**src/rtl/multicycle_control.sv**
```systemverilog
// ============================================================================
// multicycle_control - multicycle CPU control FSM with fetch/data handshakes
// Optional: define INSTR_COUNT_EN to enable the retired-instruction counter.
// Revision: 1.0
// ============================================================================
`default_nettype none

module multicycle_control (
    input  logic        clk_i,
    input  logic        rst_ni,
    input  logic        run_i,
    input  logic [2:0]  opcode_i,
    input  logic        zero_i,
    input  logic        imem_ack_i,
    input  logic        dmem_ack_i,
    output logic        imem_req_o,
    output logic        dmem_req_o,
    output logic        irwrite_o,
    output logic        pcwrite_o,
    output logic        pcsrc_o,
    output logic        reg2loc_o,
    output logic        memread_o,
    output logic        memwrite_o,
    output logic        memtoreg_o,
    output logic        alusrc_o,
    output logic        regwrite_o,
    output logic [2:0]  alu_select_o,
    output logic        illegal_op_o,
    output logic        busy_o,
    output logic [15:0] instr_count_o
);

    localparam logic [2:0] OP_ADD  = 3'd0;
    localparam logic [2:0] OP_SUB  = 3'd1;
    localparam logic [2:0] OP_ILL  = 3'd2;
    localparam logic [2:0] OP_LD   = 3'd3;
    localparam logic [2:0] OP_ST   = 3'd4;
    localparam logic [2:0] OP_CBZ  = 3'd5;
    localparam logic [2:0] OP_ADDI = 3'd6;
    localparam logic [2:0] OP_ANDI = 3'd7;

    localparam logic [2:0] ALU_ADD  = 3'd0;
    localparam logic [2:0] ALU_SUB  = 3'd1;
    localparam logic [2:0] ALU_PASS = 3'd2;
    localparam logic [2:0] ALU_AND  = 3'd4;

    typedef enum logic [2:0] {
        S_IDLE   = 3'd0,
        S_FETCH  = 3'd1,
        S_DECODE = 3'd2,
        S_EXEC   = 3'd3,
        S_MEM    = 3'd4,
        S_WB     = 3'd5
    } state_t;

    state_t     state_q, state_d;
    logic [2:0] op_q, op_d;

    always_ff @(posedge clk_i or negedge rst_ni) begin
        if (!rst_ni) begin
            state_q <= S_IDLE;
            op_q    <= 3'd0;
        end else begin
            state_q <= state_d;
            op_q    <= op_d;
        end
    end

    always_comb begin
        state_d      = state_q;
        op_d         = op_q;
        imem_req_o   = 1'b0;
        dmem_req_o   = 1'b0;
        irwrite_o    = 1'b0;
        pcwrite_o    = 1'b0;
        pcsrc_o      = 1'b0;
        reg2loc_o    = 1'b0;
        memread_o    = 1'b0;
        memwrite_o   = 1'b0;
        memtoreg_o   = 1'b0;
        alusrc_o     = 1'b0;
        regwrite_o   = 1'b0;
        alu_select_o = ALU_ADD;
        illegal_op_o = 1'b0;
        busy_o       = 1'b1;

        case (state_q)
            S_IDLE: begin
                busy_o = 1'b0;
                if (run_i) begin
                    state_d = S_FETCH;
                end
            end

            S_FETCH: begin
                imem_req_o = 1'b1;
                if (imem_ack_i) begin
                    irwrite_o = 1'b1;
                    state_d   = S_DECODE;
                end
            end

            // The IR is loaded by now, so the live opcode is decoded here and latched.
            S_DECODE: begin
                op_d      = opcode_i;
                reg2loc_o = (opcode_i == OP_ST) || (opcode_i == OP_CBZ);
                if (opcode_i == OP_ILL) begin
                    illegal_op_o = 1'b1;
                    pcwrite_o    = 1'b1;
                    state_d      = S_FETCH;
                end else begin
                    state_d = S_EXEC;
                end
            end

            S_EXEC: begin
                case (op_q)
                    OP_SUB:  alu_select_o = ALU_SUB;
                    OP_CBZ:  alu_select_o = ALU_PASS;
                    OP_ANDI: alu_select_o = ALU_AND;
                    default: alu_select_o = ALU_ADD;
                endcase
                alusrc_o = (op_q == OP_LD) || (op_q == OP_ST) ||
                           (op_q == OP_ADDI) || (op_q == OP_ANDI);
                case (op_q)
                    OP_ADD, OP_SUB, OP_ADDI, OP_ANDI: state_d = S_WB;
                    OP_LD, OP_ST:                     state_d = S_MEM;
                    OP_CBZ: begin
                        pcwrite_o = 1'b1;
                        pcsrc_o   = zero_i;
                        state_d   = S_FETCH;
                    end
                    default: state_d = S_FETCH;
                endcase
            end

            S_MEM: begin
                dmem_req_o   = 1'b1;
                memread_o    = (op_q == OP_LD);
                memwrite_o   = (op_q == OP_ST);
                alusrc_o     = 1'b1;
                alu_select_o = ALU_ADD;
                if (dmem_ack_i) begin
                    if (op_q == OP_LD) begin
                        state_d = S_WB;
                    end else begin
                        pcwrite_o = 1'b1;
                        state_d   = S_FETCH;
                    end
                end
            end

            S_WB: begin
                regwrite_o = 1'b1;
                pcwrite_o  = 1'b1;
                memtoreg_o = (op_q == OP_LD);
                state_d    = S_FETCH;
            end

            default: begin
                busy_o  = 1'b0;
                state_d = S_IDLE;
            end
        endcase
    end

`ifdef INSTR_COUNT_EN
    logic [15:0] count_q;

    // Every retired instruction writes the PC exactly once, so pcwrite marks retirement.
    always_ff @(posedge clk_i or negedge rst_ni) begin
        if (!rst_ni) begin
            count_q <= 16'd0;
        end else if (pcwrite_o) begin
            count_q <= count_q + 16'd1;
        end
    end

    assign instr_count_o = count_q;
`else
    assign instr_count_o = 16'd0;
`endif

endmodule

`default_nettype wire

```
**config.mk**
```make
export PLATFORM = ihp-sg13g2
export DESIGN_NAME = multicycle_control
export DESIGN_NICKNAME = d
export VERILOG_FILES = /design/src/rtl/multicycle_control.sv
export SDC_FILE = /design/constraint.sdc
export NUM_CORES = 1
export LEC_CHECK = 0
export BUFFER_PORTS_ARGS = -buffer_cell sg13g2_buf_2
export CORE_AREA = 20 20 83 86
export DETAILED_ROUTE_END_ITERATION = 8
export DIE_AREA = 0 0 103 106
export GPL_TIMING_DRIVEN = 1
export PLACE_DENSITY = 0.62
export SLEW_MARGIN = 15
export SYNTH_ARGS = -nofsm -noshare
export SYNTH_HDL_FRONTEND = slang
export SYNTH_SLANG_ARGS = --single-unit
```
**constraint.sdc**
```tcl
create_clock -name clk_i -period 1.5 [get_ports clk_i]
set_input_delay 0.3 -clock clk_i [delete_from_list [all_inputs] [get_ports clk_i]]
set_output_delay 0.3 -clock clk_i [all_outputs]
set_load 0.03 [all_outputs]
```
# After elaboration in Yosys (flattened, before gate mapping)
# Cells that the tools add are included.
totals:
  ff_bits: 6
  in_bits: 9
  word_cells: 57
op_classes:
  eq_ne: 17
  mux: 28
  n_reduce_logical: 10
op_table:
  columns: ["op", "n"]
  rows:
  - ["== test 3 bit, second input constant", 8]
  - ["case mux 3 bit (6 select lines)", 1]
  - ["two-way mux 1 bit", 17]
  - ["two-way mux 3 bit", 5]
  - ["== test 3 x 2 -> 1 bit, second input constant", 4]
  - ["case mux 3 bit (3 select lines)", 1]
  - ["== test 3 x 1 -> 1 bit, second input constant", 2]
  - ["zero test 3 bit", 2]
  - ["inequality test 2 bit, second input constant", 3]
  - ["case mux 3 bit (2 select lines)", 1]
  - ["OR reduction 5 bit", 1]
  - ["logical OR 1 bit", 4]
  - ["case mux 1 bit (4 select lines)", 1]
  - ["OR reduction 4 bit", 1]
  - ["AND reduction 3 bit", 1]
  - ["two-way mux 2 bit", 1]
  - ["case mux 1 bit (2 select lines)", 1]
  - ["OR reduction 2 bit", 1]

# Longest topological paths before layout
# Gate-level depths: netlist of run 1.
depth:
  depth_word: 5
  depth_mapped: 5
  ltp_nobuf: 4

# Least setup slack after synthesis of run 1
# No wires, ideal clock.
synth_path:
  path_type: "reg2out"
  from: "register state_q[1]"
  to: "output irwrite_o"
  arrival_ns: 0.927
  required_time_ns: 1.200
  path_slack_ns: 0.273
  path_stages_with_launch: 4
  path_buffers: 1
  cell_sequence: "dfrbpq_1 buf_1 nor3_1 and2_1"
synth_between:
  elab_chain_len: 2
synth_lines:
  columns: ["item", "line_no", "rtl"]
  rows:
  - ["start: declaration", "56", "state_t state_q, state_d;"]
  - ["start signal: assignment", "64", "state_q <= state_d;"]
  - ["== test 3 x 1 -> 1 bit", "87", "case (state_q)"]
  - ["two-way mux 1 bit", "87", null]
  - ["end: declaration", "18", "output logic irwrite_o,"]
# No other way between the ends.

# Worst setup path in the final report of run 1
layout_path:
  from: "register state_q[2]"
  to: "output reg2loc_o"
layout_between:
  elab_chain_len: 2
layout_lines:
  columns: ["item", "line_no", "rtl"]
  rows:
  - ["== test 3 x 2 -> 1 bit", "87", null]
  - ["two-way mux 1 bit", "87", null]
  - ["end: declaration", "21", "output logic reg2loc_o,"]
# No other way between the ends.

==> flow_results.org, run 1 <==
** Status
- The run finished with clean final reports.

** Clocking
- In this run the number of H-tree levels came out at 1.
- In this run, post-CTS hold repair placed 0 buffers.
- Post-CTS setup buffers :: 0
- In this run the deepest clock path goes through 2 buffers.
- Cts bufs inserted :: 3
- Worst-skew pair later-pin latency :: 0.14 ns
- The clock drives 6 sinks.
- TritonCTS built the clock tree.
- After clock tree synthesis, the clock-pin slew on the worst setup and hold paths is about 0.040 ns.
- Number of gates given a new drive strength after cts :: 0
- The tree is rooted in a sg13g2_buf_2.

** Worst setup path
- Critical Path RT :: 1.20 ns
- In this run the register-to-register setup slack is 0.59 ns.
- Worst path max stage delay :: 0.20 ns
- Library cell contributing the largest single delay on the critical path :: sg13g2_dfrbpq_1
- CP startpoint kind :: register
- Signal arrival time at the worst endpoint :: 1.05 ns
- STA classifies the critical path endpoint as an output pin.
- CP max FO :: 6
- Traced cell by cell, the critical path runs through buf_1, nor2_1, nand2_1, nor3_1, buf_2.
- Startpoint-to-endpoint class of the critical path :: register to output pin

** Drt
- Routed length on Metal4 :: 15 um
- Final routed wirelength across all metal layers :: 2.51 mm
- The detailed router put a total of around 1.2 mm of wire on Metal2.
- The first detailed-routing pass took 3 iterations.
- After detailed routing, the average wire length per cell comes to 23.0 um.
- Count of nets left with antenna violations after detail routing :: 0
- Routed via count divided by cell count :: 5.01
- In the routed design, unresolved DRC markers number 0.
- WL Metal3 :: 1.25 mm
- In this run, the number of DRC markers left after iteration 0 of detailed routing was 21.
- The final route contains 546 vias.

** Timing
- Final number of hold-violating endpoints :: 0
- The number of max-fanout violations in the final report came to 0.
- Final Setup Violations :: 0
- For the pin with the worst max-slew slack, the measured transition is slightly above 0.2 ns.
- After routing, the total negative slack on setup checks comes to 0 ns.
- Tmin final :: 1.35 ns
- Worst relative slew slack :: around 90%
- Final hold analysis gives a worst-case slack of 0.358 ns.
- Across the routed clock network, the largest skew measured is 0.00333 ns.
- Setup repair after global routing left no endpoint under its margin.
- The worst path uses 89.9% of the clock period.
- Max frequency :: between 700 and 800 MHz
- The final max-slew violation count came to 0.

** Finish
- Ratio of cells with drive above 1 in the final layout :: between 20 and 30%
- From synthesis to final layout, the design area changed by 23.2%.
- The library cells used most frequently in the layout, excluding fill and tap cells, are 27 x sg13g2_buf_2, 16 x sg13g2_tielo, 7 x sg13g2_inv_1, 7 x sg13g2_nor2_1.
- The repair_antennas step left the layout with diodes totalling 0.
- Most common library cell in the layout ignoring fill and taps :: sg13g2_buf_2
- At the end of the flow, the number of nets in the layout was 120.

** Synthesis
- The most used flip-flop cell after synthesis is sg13g2_dfrbpq_1.
- Counting every instance in the synthesized netlist gives a little over 80.
- Of the synthesized area, sequential elements account for 29.8%.
- The cell area that synthesis handed to floorplanning was 987 um^2.
- Warnings, synthesis :: 1
- The synthesized netlist contains 23 unique library cells.
- Synthesized area per cell :: about 12 um^2
- Number of flip-flops and latches in the synthesized netlist :: 6

** Die
- Floorplan die area :: between 0.01 and 0.015 mm^2
- Die width :: 103 um
- Once the floorplan was initialized, standard cells occupied 26.2% of the core.
- The core region is 0.00377 mm^2.
- Die span in y :: 106 um
- The floorplan has 16 rows.
- For this design the top-level I/O count stands at 41.
- For this floorplan the total number of well-tap instances is 0.

** Flow run
- The tool flagged a number of max-cap violations equal to 0.

** GRT
- Global-route wire length before repair :: 3.87 mm
- Sum of overflow across all layers after global routing :: 0
- Global routing used 3.33% of the available tracks.
- Number of global-route vias before repair :: 596
- Entering global routing, the biggest net connects 9 pins.
- Initial antenna violation count :: 0

** Power
- Combinational cell fraction of total power :: 52.8%
- The analysis attributes to net switching a power of between 400 and 500 uW.
- IR analysis of the VDD net gives a maximum drop of about 2.9 mV.
- Switching power share of the total :: about two fifths
- The clock network accounts for under 10% of the total power.
- Leakage :: 161 nW
- Of the total power, registers draw 39.9%.
- The internal power of the cells totals 578 uW.
- Power spread over the standard cell area amounts to 820 mW/mm^2.

** Placement
- Final estimated routing congestion in global placement :: 0.549
- Once detailed placement completed, the half-perimeter wirelength came to 2.18 mm.
- Buffers on Ports :: 24

** Worst hold path
- Worst hold-check path type :: primary input to register
[per-stage QoR]
stage               setup slack [ns]  util (%)  cell area (um^2)  power, mW  instances
floorplan                      0.273         -              1100      0.795         97
global placement               0.337      31.5              1190      0.918        106
detailed placement             0.313      31.5              1190      0.927        106
CTS                            0.145      32.2              1220       1.00        109
global route                  0.0393      32.2              1220       1.07        109
finish                         0.151      32.2              1220      0.997        109
[cell usage after synthesis (2+ instances only)]
cell	n	area share (%)
sg13g2_dfrbpq_1	6	30
sg13g2_nor2_1	7	5.1
sg13g2_and2_1	3	2.8
sg13g2_nor3_1	5	4.6
sg13g2_inv_1	7	3.9
sg13g2_buf_1	17	13
sg13g2_a21oi_1	3	2.8
sg13g2_mux2_1	3	5.5
sg13g2_nand2_1	6	4.4
sg13g2_nor2b_1	4	3.7
sg13g2_nand3b_1	4	5.1
sg13g2_a221oi_1	2	2.9
sg13g2_a21o_1	2	2.6
sg13g2_nand4_1	2	2.2
sg13g2_nor4_1	2	2.2
sg13g2_nand2b_1	2	1.8
[state kept, by name, indices dropped and copies added (netlist names)]
signal and count:
op_q 3, state_q 3
[layout make-up]
class | count | area [um^2]
Multi-Input combinational cell | 49 | 494
Timing Repair Buffer | 27 | 240
Inverter | 8 | 45.4
Sequential cell | 6 | 294
Tie cell | 16 | 116
Clock buffer | 3 | 27.2
Fill cell | 276 | 2560
[power by group through the flow]
stage / Sequential [mW] / Combinational (mW) / Clock, mW
after floorplan: 0.382 / 0.413 / 0
after global routing: 0.409 / 0.579 / 0.0832
after CTS: 0.398 / 0.529 / 0.0752
after detailed placement: 0.400 / 0.527 / 0
after global placement: 0.399 / 0.519 / 0
final: 0.398 / 0.526 / 0.0725
[per-layer routing]
layer | global-route usage (%) | part of all wire (%)
Metal2 | 7.31 | 49
Metal3 | 6.16 | 50
Metal4 | 0 | 0.60
Metal5 | 0 | 0
[kinds of logic (layout without fill, tap and decap cells)]
group           count (synthesis)  in the layout  share of synthesized area (%)
simple gates                   38             38                           35.3
buf+inv                        26             38                           19.5
compound gates                  8              8                           9.19
flops                           6              6                           29.8
mux                             3              3                           5.51
other cells                     1             16                          0.735
[worst max-delay path, delay by kind of cell (launching register included)]
kind	cells	cell delay [ns]
DFF	1	0.20
and+or+nand+nor	3	0.43
buffers and inverters	2	0.28
[final timing paths]
kind | to | cells after the start | startpoint
setup / recovery | reg2loc_o | 5 | state_q[2]
hold / removal | state_q[1] | 3 | imem_ack_i
setup reg to reg | op_q[0] | 4 | state_q[2]
hold reg to reg | state_q[1] | 2 | state_q[0]
max in group asynchronous | op_q[0] | 1 | rst_ni
min in group asynchronous | state_q[2] | 1 | rst_ni
Power figures use the tool's default switching activity.
==> run 2: changes to the inputs <==
Settings changed: PLACE_DENSITY 0.62 to not set, PLACE_DENSITY_LB_ADDON set to 0.05.
==> flow_results.org, run 2 (synthesis results as in run 1) <==
** Drt
- The routed wire length per instance came to 23.6 um (+2.6%).
- The count of TritonRoute iterations in the first routing pass came to 4 (+1).
- Final routed wirelength across all metal layers :: 2.58 mm (+2.6%)
- Starting DRT DRC Count :: 22 (+4.8%)
- Residual DRC :: 0 (unchanged)
- Routed via count divided by cell count :: 4.78 (-4.6%)
- The via count came to 521 (-4.6%).
- The count of antenna-violating nets left after detailed routing was 0 (unchanged).

** Finish
- The library cell used most frequently in the layout, excluding fill and tap cells, is sg13g2_buf_2.
- Top library cells by usage in the layout, fill and taps aside :: 27 x sg13g2_buf_2, 16 x sg13g2_tielo, 7 x sg13g2_inv_1, 7 x sg13g2_nor2_1
- Count of nets after finishing :: 120 (unchanged)
- The area of the multi-input gates came to 494 um^2 (unchanged).
- The filler cell count in the final layout was 279 (+1.1%).
- Ratio of cells with drive above 1 in the final layout :: 25.7% (unchanged)
- Relative area change from synthesis to final layout :: 23.2% (unchanged)
- Antenna diode count :: 0 (unchanged)
- Biggest regs :: op_q: 3 flops, state_q: 3 flops
- The storage element area came to 294 um^2 (unchanged).
- Layout Cells excl Fill :: 109 (unchanged)

** Clocking
- The post-CTS setup buffer count is 0 (unchanged).
- The number of gates resized after CTS was 0 (unchanged).
- Clock transition at the registers of the reported paths :: 0.04 ns (about the same)
- CTS H-tree depth :: 1 (unchanged)
- TritonCTS built the clock tree.
- The number of buffers created by CTS is 3 (unchanged).
- Post-CTS Hold Buffers :: 0 (unchanged)
- The clock latency of the later-clocked register in the worst-skew pair was 0.14 ns (about the same).
- Clock sink count :: 6 (unchanged)
- Maximum count of clock buffers along a single path :: 2 (unchanged)
- The root buffer cell chosen for the clock tree is sg13g2_buf_2.

** GRT
- Number of global-route vias before repair :: 555 (-6.9%)
- The total track usage was 3.31% (-0.019 points).
- Global-route wire length before repair :: 3.79 mm (-2.0%)
- The number of antenna violations at the first check in global routing was 0 (unchanged).
- The maximum number of pins on one net before global-route repair was 9 (unchanged).
- The total congestion overflow is 0 (unchanged).

** Timing
- The final max-slew violation count is 0 (unchanged).
- The final critical path time including I/O delays and setup is 1.32 ns (-0.0244 ns).
- The final total negative setup slack was 0 ns (unchanged).
- The final worst hold slack was 0.356 ns (-0.00171 ns).
- Max frequency :: 755 MHz (+1.8%)
- The worst setup skew after layout came to 0.00261 ns (-0.000722 ns).
- Worst relative slew slack :: 92.3% (+0.41 points)
- The actual slew at the worst max-slew pin came to 0.193 ns (-0.0103 ns).
- Share of the clock period used by the worst path :: 88.3% (-1.6 points)
- Final Setup Violations :: 0 (unchanged)
- Setup repair after global routing missed its margin :: false
- The final worst setup slack is 0.175 ns (+0.0244 ns).
- Final number of hold-violating endpoints :: 0 (unchanged)
- Max-fanout violation count :: 0 (unchanged)

** Worst setup path
- The worst setup path is captured at an output pin.
- The cell count of the worst reg-to-reg path is 4 (unchanged).
- CP startpoint kind :: register
- CP max FO :: 8 (+2)
- Critical R2R Launch :: state_q[2]
- The critical path is of the register to output pin type.
- The setup slack of the worst register-to-register path came to 0.60 ns (about the same).
- The data required time of the critical path came to 1.20 ns (about the same).
- Worst setup path startpoint :: state_q[0]
- Signal arrival time at the worst endpoint :: 1.02 ns (-0.03 ns)
- Worst R2R End :: op_q[0]

** Placement
- The final estimated routing congestion in global placement came to 0.502 (-8.5%).
- The setup slack at placement is 0.325 ns (+0.0121 ns).
- Detail Placement HPWL :: 2.27 mm (+4.0%)
- Instance count after placement with tap cells included :: 106 (unchanged)
- The count of port buffers added during placement is 24 (unchanged).

** Power
- Psw :: 415 uW (-0.75%)
- The total power consumption of the routed design is 994 uW (-0.32%).
- The share of total power consumed by net switching was 41.8% (-0.18 points).
- The share of power burned in the clock network was 7.6% (+0.3 points).
- Flop pwr share :: 39.9% (about the same)
- The power density over the cells was 818 mW/mm^2 (-0.32%).
- The peak supply drop is 5.87 mV (+100%).
- Cell internal pwr :: 578 uW (about the same)
- The static power due to leakage was 160 nW (-0.49%).
- Combinational cell fraction of total power :: 52.5% (-0.3 points)

** Die
- Floorplan core area :: 0.00377 mm^2 (unchanged)
- Die span in y :: 106 um (unchanged)
- Total number of tap cells :: 0 (unchanged)
- The die footprint came to 0.0109 mm^2 (unchanged).
- The I/O pin count was 41 (unchanged).
- The count of standard-cell rows was 16 (unchanged).
- Die width :: 103 um (unchanged)
- The initial standard-cell utilization of the core was 26.2% (unchanged).

** Flow run
- Total of max-cap violations :: 0 (unchanged)

** Worst hold path
- Worst hold-check path type :: primary input to register
- The cell depth of the worst hold path was 3 (unchanged).
- The worst hold path begins at imem_ack_i.
- Endpoint of the worst hold-timing path :: state_q[1]

** Status
- The flow ran to the end, and the final reports show no timing, DRC or antenna violations.
-- run 2: per-layer routing --
| metal | wire length (um) | GRT usage [%] | share of wire [%] | up-vias |
|---|---|---|---|---|
| Metal5 | 0 | 0 | 0 | - |
| Metal4 | 3 | 0 | 0.12 | 0 |
| Metal3 | 1070 | 5.37 | 42 | 2 |
| Metal2 | 1500 | 8.32 | 58 | 219 |
| Metal1 | - | - | - | 300 |
-- run 2: cell type report --
type / instances / share of cell area, %
multi-input cells: 49 / 40.6
repair buffers: 27 / 19.7
clock buffers: 3 / 2.24
tie cells: 16 / 9.55
flip-flops and latches: 6 / 24.2
inverters: 8 / 3.73
-- run 2: through the flow --
step / utilization [%] / cell area (um^2)
2_1_floorplan: - / 1100
3_3_place_gp: 31.5 / 1190
3_5_place_dp: 31.5 / 1190
4_1_cts: 32.2 / 1220
5_1_grt: 32.2 / 1220
6_report: 32.2 / 1220
-- run 2: worst max path at each step --
stage | cells past startpoint | end
floorplan | 3 | irwrite_o
global placement | 5 | reg2loc_o
detailed placement | 5 | pcsrc_o
CTS | 5 | reg2loc_o
global route | 5 | reg2loc_o
finish | 5 | pcsrc_o
-- run 2: critical path, cell delays in order (launching register included) --
cell,delay (ns)
sg13g2_dfrbpq_1,0.26
sg13g2_nand3b_1,0.22
sg13g2_or2_1,0.18
sg13g2_inv_2,0.03
sg13g2_and2_1,0.08
sg13g2_buf_2,0.11
-- run 2: power by group through the flow --
| stage | Sequential, mW | Clock [mW] | Combinational, mW |
|---|---|---|---|
| 2_1_floorplan | 0.382 | 0 | 0.413 |
| 3_3_place_gp | 0.400 | 0 | 0.539 |
| 3_5_place_dp | 0.400 | 0 | 0.528 |
| 4_1_cts | 0.398 | 0.0765 | 0.529 |
| 5_1_grt | 0.408 | 0.0848 | 0.575 |
| 6_report | 0.397 | 0.0751 | 0.522 |
==> run 3: changes to the inputs <==
Settings changed: RECOVER_POWER set to 100.
==> flow_results.org, run 3 (synthesis results as in run 1) <==
** Finish
- Relative to the synthesized area, the layout overhead comes to 20.2%.
- Ratio of cells with drive above 1 in the final layout :: 11.0% (-15 points)
- Leaving out fill and tap cells, the most frequent cell in the layout is sg13g2_buf_1.
- The count of antenna diodes in the layout came to 0 (unchanged).
- Biggest regs :: op_q: 3 flops, state_q: 3 flops
- Final standard cell area without fillers :: 0.00119 mm^2 (-2.4%)
- Top library cells by usage in the layout, fill and taps aside :: 18 x sg13g2_buf_1, 16 x sg13g2_tielo, 12 x sg13g2_buf_2
- The final core area utilization came to 31.4% (-0.77 points).
- The net total in the final layout was 120 (unchanged).

** GRT
- Global-route usage over all layers :: 3.31% (unchanged)
- The number of antenna violations at the first check in global routing was 0 (unchanged).
- Number of global-route vias before repair :: 555 (unchanged)
- The first-pass GRT wire length is 3.79 mm (unchanged).
- Sum of overflow across all layers after global routing :: 0 (unchanged)
- Pin count of the biggest net entering global routing :: 9 (unchanged)

** Worst hold path
- Worst hold path startpoint :: opcode_i[0]
- Worst hold-check path type :: primary input to register

** Timing
- The count of endpoints failing setup in the final report is 0 (unchanged).
- Worst relative slew slack :: 92.3% (about the same)
- The peak clock frequency supported by timing is 743 MHz (-1.5%).
- Number of pins with negative max-slew slack in the final report :: 0 (unchanged)
- Sum of negative setup slack :: 0 ns (unchanged)
- Transition time at the pin with the least slew margin :: 0.194 ns (+0.00127 ns)
- The fraction of the cycle the final worst path needs came to 89.7% (+1.4 points).
- Setup repair after global routing left no endpoint under its margin.
- Final number of hold-violating endpoints :: 0 (unchanged)
- Tmin final :: 1.35 ns (+0.0205 ns)
- The worst setup skew after layout was 0.00271 ns (+0.000100 ns).
- The number of max-fanout violations in the final report was 0 (unchanged).

** Status
- Result of the run :: complete, no violations

** Drt
- Vias :: 520 (-0.19%)
- The routed wire length came to 2.58 mm (+0.27%).
- The number of remaining DRC errors is 0 (unchanged).
- The detail-routed via count per cell was 4.77 (-0.19%).
- Count of nets left with antenna violations after detail routing :: 0 (unchanged)
- The count of TritonRoute iterations in the first routing pass was 3 (-1).
- Post-detailed-route wirelength per cell :: 23.7 um (+0.27%)
- The number of design-rule violations left by the first detailed-router iteration is 27 (+23%).

** Worst setup path
- Walking the worst path, the cells encountered are buf_1, nor2_1, nand4_1, nand4_1, buf_1.
- The signal arrival time at the worst endpoint is 1.05 ns (+0.03 ns).
- STA classifies the critical path startpoint as a register.
- Worst path max stage delay :: 0.20 ns (-0.06 ns)
- The data required time of the critical path is 1.20 ns (about the same).
- Element type at the critical path end :: output pin
- The largest fanout on the critical path is 6 (-2).
- The critical path in this run is classified as register to output pin.
- Library cell contributing the largest single delay on the critical path :: sg13g2_dfrbpq_1
- Worst setup path startpoint :: state_q[2]
- Critical R2R Launch :: state_q[2]

** Power
- Power per Cell Area :: 819 mW/mm^2 (+0.13%)
- The total power consumption of the routed design came to 971 uW (-2.3%).
- Peak supply drop :: 5.86 mV (-0.21%)
- The static power due to leakage was 161 nW (+0.40%).

** Clocking
- Post-CTS Hold Buffers :: 0 (unchanged)
- Cts bufs inserted :: 3 (unchanged)
- The count of clock tree sinks was 6 (unchanged).
- Worst-skew pair later-pin latency :: 0.14 ns (about the same)
- CTS tree :: built
- In this run the clock root is driven by a sg13g2_buf_2.
- Number of gates given a new drive strength after cts :: 0 (unchanged)
- CTS H-tree depth :: 1 (unchanged)
- Post-CTS setup buffers :: 0 (unchanged)
- The clock transition at the register clock pins on the worst setup and hold paths after CTS came to 0.04 ns (about the same).
- The deepest clock path buffer count is 2 (unchanged).

** Flow run
- Total of max-cap violations :: 0 (unchanged)

** Die
- Die span in y :: 106 um (unchanged)
- Total number of tap cells :: 0 (unchanged)
- The area of the core was 0.00377 mm^2 (unchanged).
- Placement Rows :: 16 (unchanged)
- The die footprint came to 0.0109 mm^2 (unchanged).
- Starting utilization of the core area :: 26.2% (unchanged)
- The floorplan die width came to 103 um (unchanged).
- Io pins :: 41 (unchanged)

** Placement
- The count of port buffers added during placement was 24 (unchanged).
- The placed wire-length estimate after detailed placement came to 2.27 mm (unchanged).
- The cell area after placement was 0.00119 mm^2 (unchanged).
- The final estimated routing congestion in global placement is 0.502 (unchanged).
-- run 3: cell count changes in the layout (fill, tap and decap cells not counted) --
cell	before	now
sg13g2_buf_1	3	18
sg13g2_buf_2	27	12
sg13g2_inv_1	7	8
sg13g2_inv_2	1	0
-- run 3: power breakdown --
part           internal (mW)  switching [mW]
clock network         0.0392          0.0356
registers              0.326          0.0708
logic                  0.193           0.307
-- run 3: path summary, 6_finish.rpt --
kind | end | slack [ns] | cells after the start
worst max-delay path | pcwrite_o | 0.15 | 5
worst min-delay path | op_q[0] | 0.36 | 2
worst max register to register | op_q[0] | 0.59 | 4
worst min register to register | op_q[1] | 0.40 | 1
max in group asynchronous | op_q[0] | 1.01 | 1
min in group asynchronous | state_q[0] | 0.47 | 1
-- run 3: area by class of cell --
cell class	instances	area (um^2)
Sequential cell	6	294
Clock buffer	3	27.2
Multi-Input combinational cell	49	494
Inverter	8	43.5
Tie cell	16	116
Timing Repair Buffer	27	212
Fill cell	282	2590
-- run 3: worst max-delay path: cells and delay by family (launching register included) --
| family | cells | cell delay (ns) |
|---|---|---|
| AND/OR/NAND/NOR | 3 | 0.41 |
| buffers and inverters | 2 | 0.29 |
| flip-flops | 1 | 0.20 |
-- run 3: stage by stage --
step | instances | hold WS [ns] | worst slack [ns]
after floorplan | 97 | 0.312 | 0.273
after global routing | 109 | 0.353 | 0.0271
final | 109 | 0.357 | 0.155
after CTS | 109 | 0.356 | 0.157
after detailed placement | 106 | 0.397 | 0.325
after global placement | 106 | 0.384 | 0.310
-- run 3: layer usage --
metal / share of wire [%] / wire length, um / track usage [%] / vias up
Metal5: 0 / 0 / 0 / -
Metal1: - / - / - / 299
Metal3: 42 / 1090 / 5.37 / 2
Metal4: 0.12 / 3 / 0 / 0
Metal2: 58 / 1490 / 8.32 / 219
